`src/rtl/logic_pipe_pkg.sv`:
```
// Shared opcode encoding and popcount helper for the bitwise logic pipeline.
// Latency: n/a (types and pure functions only).
// Backpressure: n/a.
package logic_pipe_pkg;

    typedef enum logic [2:0] {
        OP_AND  = 3'b000,
        OP_OR   = 3'b001,
        OP_XOR  = 3'b010,
        OP_XNOR = 3'b011,
        OP_NAND = 3'b100,
        OP_NOR  = 3'b101,
        OP_NOTA = 3'b110,
        OP_RSVD = 3'b111
    } op_e;

    // Callers zero-extend their operand to POP_MAX_W; unused upper bits fold away.
    localparam int POP_MAX_W = 1024;
    localparam int POP_CNT_W = $clog2(POP_MAX_W + 1);

    function automatic logic [POP_CNT_W-1:0] popcount(input logic [POP_MAX_W-1:0] v);
        logic [POP_CNT_W-1:0] n;
        n = '0;
        for (int i = 0; i < POP_MAX_W; i++) begin
            n = n + POP_CNT_W'(v[i]);
        end
        return n;
    endfunction

endpackage

```
`src/rtl/logic_op_core.sv`:
```
// Combinational WIDTH-bit logic op with equality, popcount and illegal-op flag.
// Latency: 0 cycles (pure combinational).
// Backpressure: none; the surrounding pipeline owns all flow control.
module logic_op_core
    import logic_pipe_pkg::*;
#(
    parameter int WIDTH  = 8,
    parameter int ONES_W = $clog2(WIDTH + 1)
) (
    input  logic [WIDTH-1:0]  a,
    input  logic [WIDTH-1:0]  b,
    input  logic [2:0]        op,
    output logic [WIDTH-1:0]  res,
    output logic              eq,
    output logic [ONES_W-1:0] ones,
    output logic              err
);

    logic [POP_MAX_W-1:0] res_ext;

    always_comb begin
        res     = '0;
        err     = 1'b0;
        res_ext = '0;
        case (op_e'(op))
            OP_AND:  res = a & b;
            OP_OR:   res = a | b;
            OP_XOR:  res = a ^ b;
            OP_XNOR: res = a ~^ b;
            OP_NAND: res = ~(a & b);
            OP_NOR:  res = ~(a | b);
            OP_NOTA: res = ~a;
            default: begin
                res = '0;
                err = 1'b1;
            end
        endcase
        eq                   = &(a ~^ b);
        res_ext[WIDTH-1:0]   = res;
        ones                 = ONES_W'(popcount(res_ext));
    end

endmodule

```
`src/rtl/param_logic_pipe.sv`:
```
// Two-stage valid/ready pipelined bitwise logic unit with a handoff counter.
// Latency: 2 cycles from input transfer to out_valid; 1 op/cycle sustained.
// Backpressure: S2 holds on out_valid && !out_ready, S1 fills once, then in_ready drops.
module param_logic_pipe
    import logic_pipe_pkg::*;
#(
    parameter int WIDTH = 8,
    parameter int CNT_W = 16
) (
    input  logic                         clk,
    input  logic                         rst_n,
    input  logic                         in_valid,
    output logic                         in_ready,
    input  logic [WIDTH-1:0]             in_a,
    input  logic [WIDTH-1:0]             in_b,
    input  logic [2:0]                   in_op,
    output logic                         out_valid,
    input  logic                         out_ready,
    output logic [WIDTH-1:0]             out_res,
    output logic                         out_eq,
    output logic [$clog2(WIDTH+1)-1:0]   out_ones,
    output logic                         out_err,
    output logic [CNT_W-1:0]             op_count
);

    localparam int ONES_W = $clog2(WIDTH + 1);

    logic             s1_valid;
    logic [WIDTH-1:0] s1_a;
    logic [WIDTH-1:0] s1_b;
    logic [2:0]       s1_op;

    logic              s2_adv;
    logic              in_xfer;
    logic              out_xfer;
    logic [WIDTH-1:0]  c_res;
    logic              c_eq;
    logic [ONES_W-1:0] c_ones;
    logic              c_err;

    // in_ready is a function of pipeline state and out_ready only, never in_valid.
    assign s2_adv   = s1_valid && (!out_valid || out_ready);
    assign in_ready = !s1_valid || s2_adv;
    assign in_xfer  = in_valid && in_ready;
    assign out_xfer = out_valid && out_ready;

    always_ff @(posedge clk or negedge rst_n) begin
        if (!rst_n) begin
            s1_valid <= 1'b0;
            s1_a     <= '0;
            s1_b     <= '0;
            s1_op    <= '0;
        end else begin
            if (in_xfer) begin
                s1_valid <= 1'b1;
                s1_a     <= in_a;
                s1_b     <= in_b;
                s1_op    <= in_op;
            end else if (s2_adv) begin
                s1_valid <= 1'b0;
            end
        end
    end

    logic_op_core #(
        .WIDTH  (WIDTH),
        .ONES_W (ONES_W)
    ) u_core (
        .a    (s1_a),
        .b    (s1_b),
        .op   (s1_op),
        .res  (c_res),
        .eq   (c_eq),
        .ones (c_ones),
        .err  (c_err)
    );

    // A refill in the same cycle as a handoff overwrites S2 with no bubble.
    always_ff @(posedge clk or negedge rst_n) begin
        if (!rst_n) begin
            out_valid <= 1'b0;
            out_res   <= '0;
            out_eq    <= 1'b0;
            out_ones  <= '0;
            out_err   <= 1'b0;
        end else begin
            if (s2_adv) begin
                out_valid <= 1'b1;
                out_res   <= c_res;
                out_eq    <= c_eq;
                out_ones  <= c_ones;
                out_err   <= c_err;
            end else if (out_ready) begin
                out_valid <= 1'b0;
            end
        end
    end

    always_ff @(posedge clk or negedge rst_n) begin
        if (!rst_n) begin
            op_count <= '0;
        end else if (out_xfer) begin
            op_count <= op_count + CNT_W'(1);
        end
    end

endmodule

```
`config.mk`:
```
export PLATFORM = ihp-sg13g2
export DESIGN_NAME = param_logic_pipe
export DESIGN_NICKNAME = d
export VERILOG_FILES = /design/src/rtl/logic_pipe_pkg.sv /design/src/rtl/logic_op_core.sv /design/src/rtl/param_logic_pipe.sv
export SDC_FILE = /design/constraint.sdc
export NUM_CORES = 1
export LEC_CHECK = 0
export ABC_CLOCK_PERIOD_IN_PS = 2900
export BUFFER_PORTS_ARGS = -buffer_cell sg13g2_buf_2
export CAP_MARGIN = 20
export CORE_ASPECT_RATIO = 1.1
export CORE_MARGIN = 20
export CORE_UTILIZATION = 55
export CTS_BUF_LIST = sg13g2_buf_8
export DETAILED_ROUTE_END_ITERATION = 8
export HOLD_SLACK_MARGIN = 0.15
export PLACE_DENSITY = 0.76
export SYNTH_ARGS = -nofsm -noshare
export SYNTH_HDL_FRONTEND = slang
export SYNTH_HIERARCHICAL = 1
export SYNTH_SLANG_ARGS = --single-unit
```
`constraint.sdc`:
```
create_clock -name clk -period 2.9 [get_ports clk]
set_clock_uncertainty 0.2 [all_clocks]
set_input_delay 0.58 -clock clk [delete_from_list [all_inputs] [get_ports clk]]
set_output_delay 0.58 -clock clk [all_outputs]
set_load 0.01 [all_outputs]
```
==> results.py <==
metrics = {
    "route": {
        "detailroute.wirelength.metal4_um": 110,
        "metal3_length_um": 4262,
        "topRoutingLayerUsed": "Metal4",
        "vias_per_cell": 6.221,
        "first_pass_iters": 4,
        "routedLengthmetal2_um": 5968,
        "detailedRoute.firstIterationViolations": 163,
        "vias": 2619,
        "postRouteAntennaNets": 0,
        "wl_per_cell_um": 24.56,
        "drcViolationCount": 0,
        "wl_um": 10340,
    },
    "outcome": {
        "status": "finished, final reports clean",
    },
    "power_and_ir_drop": {
        "cellLeakagePower_uw": 0.2369,
        "switching_share_pct": 26.03,
        "total_power_uw": 2517,
        "clock_power_share_pct": 16.5,
        "total_power_per_unit_cell_area_mw_per_mm2": 368.9,
        "netSwitchingPower_uw": 655.1,
        "power.share.combinational_pct": 33.8,
        "p_seq_share_pct": 49.7,
        "internal_portion_of_total_power_uw": 1862,
        "max-vdd-ir-drop_mv": 3.406,
    },
    "clocking": {
        "clock_root_buffer": "buf_8",
        "level_count_of_the_clock_h_tree": 3,
        "clk_pin_slew_worst_paths_ns": 0.03,
        "insertion_delay_ns": 0.18,
        "cts-resized-gates": 0,
        "tritoncts.num_buffers": 9,
        "cts.sink_count": 51,
        "tritoncts_clock_tree": "done",
        "cts-root-to-sink-buffers": 2,
    },
    "global_routing": {
        "grt_pass1_vias": 2535,
        "grt_overflow_total": 0,
        "first_pass_grt_wire_length_um": 16330,
        "number_of_antenna_violations_at_the_first_check_in_global_routing": 0,
        "grt_max_degree": 9,
        "grt_overall_usage_pct": 7.314,
    },
    "worst_hold_path": {
        "hold_path_depth": 2,
        "holdCritStartpoint": "s1_valid",
        "worst_hold_path_type": "reg2reg",
    },
    "cells_and_area": {
        "finish.utilization_pct": 69.98,
        "areaGrowthSynthToFinish_pct": 23.12,
        "nets": 441,
        "insertedDiodeCount": 0,
        "drive_gt1_share_pct": 16.39,
    },
    "placed_design": {
        "numPortBuffers": 54,
        "dpl.hpwl_um": 7150,
        "weighted_congestion_reported_at_the_end_of_routability_driven_placement": 0.4856,
        "dp_worst_setup_slack_ns": 0.4861,
    },
    "logic_synthesis": {
        "netlist.area_leader.share_pct": 45.09,
        "synthTopCellsByCount": "51 x dfrbpq_1, 33 x mux2_1, 29 x xnor2_1",
        "dominantRegCellSynth": "dfrbpq_1",
        "netlist_instances": 309,
        "synth.net_count": 332,
        "register_area_share_after_synthesis_pct": 45.09,
        "postSynthAreaPerCell_um2": 17.93,
        "yosys_warnings": 4,
        "yosys.area.top_type": "dfrbpq_1",
        "synthMostInstantiatedCell": "dfrbpq_1",
        "post_synth_main_area_contributors": "dfrbpq_1 45%, mux2_1 11%, xnor2_1 7.6%",
        "syn-cell-area_mm2": 0.005541,
        "ys_ff_latch": 51,
        "synthDistinctLibCells": 32,
    },
    "floorplanning": {
        "starting_density_pct": 56.84,
        "dieWidth_um": 135.7,
        "well_tap_count": 0,
        "die-height_um": 145.3,
        "rows": 27,
        "die_area_mm2": 0.01971,
        "io_pins": 55,
        "design.core.area_mm2": 0.009749,
    },
    "timing": {
        "worstMarginPinSlew_ns": 0.5088,
        "final_period_minus_worst_setup_slack_ns": 2.446,
        "post_route_worst_hold_slack_ns": 0.1452,
        "finalHoldViolations": 0,
        "worst_setup_slack_after_layout_ns": 0.4535,
        "number_of_max_fanout_violations_in_the_final_report": 0,
        "post-route-period-util_pct": 84.36,
        "maxSlewViolCount": 0,
        "slew_headroom_pct": 79.71,
        "timing.setup.tns_ns": 0,
        "finalSetupViolCount": 0,
        "clock.fmax_mhz": 408.8,
        "grt_setup_unrepaired": "false",
    },
    "worst_setup_path": {
        "crit_chain": "buf_1, buf_1, xnor2_1, o21ai_1, a221oi_1, xor2_1, or3_1, a21o_1, nand4_1, nor2_1, xor2_1, mux2_1",
        "setup.worst_path.end_class": "flop",
        "worstPathBufferInverterCount": 2,
        "slowest_stage": "a221oi_1",
        "critical_path.max_stage_delay_ns": 0.39,
        "crit_cells": 12,
        "reg2reg_from": "s1_op[0]",
        "worstSetupStartpointType": "flop",
        "timing.reg2reg.worst_path_depth": 12,
        "worst-endpoint-arrival_ns": 2.31,
        "critPathTopFamily": "compound AO/OA/AOI/OAI gates",
        "path_max_fanout": 8,
        "path_class": "reg2reg",
        "critical_path.startpoint": "s1_op[0]",
        "cp_data_required_time_ns": 2.76,
    },
    "run": {
        "cap_viol_max_count": 0,
    },
}
[through the flow]
step / std cells / area (µm²)
after global placement: 371 / 5995
after CTS: 421 / 6822
after floorplan: 309 / 5541
final: 421 / 6822
after global routing: 421 / 6822
after detailed placement: 371 / 5995
[path summary, 6_finish.rpt]
check,end,slack [ns]
min in group asynchronous,s1_a[4],0.40
max reg2reg,out_ones[1],0.45
min reg2reg,s1_valid,0.15
min,s1_valid,0.15
max,out_ones[1],0.45
max in group asynchronous,out_ones[0],1.53
[power groups by stage]
stage,sequential [µW],combinational (µW),clock (µW)
floorplan,1270,509,0
global placement,1270,683,0
detailed placement,1270,697,0
CTS,1250,846,412
global route,1270,926,448
finish,1250,851,414
[worst register-to-register path, stage by stage, from the launching register on]
cell	delay (ns)
dfrbpq_1	0.21
buf_1	0.18
buf_1	0.19
xnor2_1	0.12
o21ai_1	0.07
a221oi_1	0.39
xor2_1	0.30
or3_1	0.14
a21o_1	0.10
nand4_1	0.11
nor2_1	0.10
xor2_1	0.11
mux2_1	0.10
[repair_timing]
item                                   4_1_cts  5_1_grt
endpoints found under the hold margin       29        0
hold buffers                                36        0
setup buffers                                0        0
[cells by family after synthesis]
logic type | after synthesis | synth area share [%]
and+or+nand+nor | 94 | 16.93
AOI/OAI and AO/OA | 65 | 12.08
DFF | 51 | 45.09
xor gates and xnor gates | 38 | 9.954
muxes | 33 | 10.81
buffers and inverters | 28 | 5.141
[cell usage in the layout (no fill, tap or decap), types with 9 or more instances in the layout]
cell and n:
dfrbpq_1 51, nor3_1 17, nand2b_1 12, dlygate4sd3_1 36, buf_1 26, inv_1 13
buf_8 9, nand2_1 13, a21o_1 11, o21ai_1 20, nand3_1 11, a21oi_1 24
xnor2_1 29, buf_2 55, mux2_1 33, xor2_1 9
[flip-flops by register name, summed over array words and instances (netlist names)]
| register | flops |
|---|---|
| op_count | 16 |
| s1_a | 8 |
| s1_valid | 1 |
| out_eq | 1 |
| out_err | 1 |
| out_ones | 4 |
| out_res | 8 |
| s1_b | 8 |
| s1_op | 3 |
| out_valid | 1 |
[final cells by class]
class / count / area (µm²)
timing repair buffer: 117 / 1276
sequential: 51 / 2498
inverter: 9 / 50.80
multi-input combinational: 230 / 2758
clock buffer: 9 / 212.3
clock inverter: 5 / 27.22
fill: 437 / 2927
[routing by layer]
layer / vias to the layer above / GRT usage, %
Metal2: 1215 / 19.40
Metal4: 0 / 0
Metal3: 34 / 10.73
Metal1: 1370 / -
Metal5: - / 0
(Power assumes the default switching activity.)
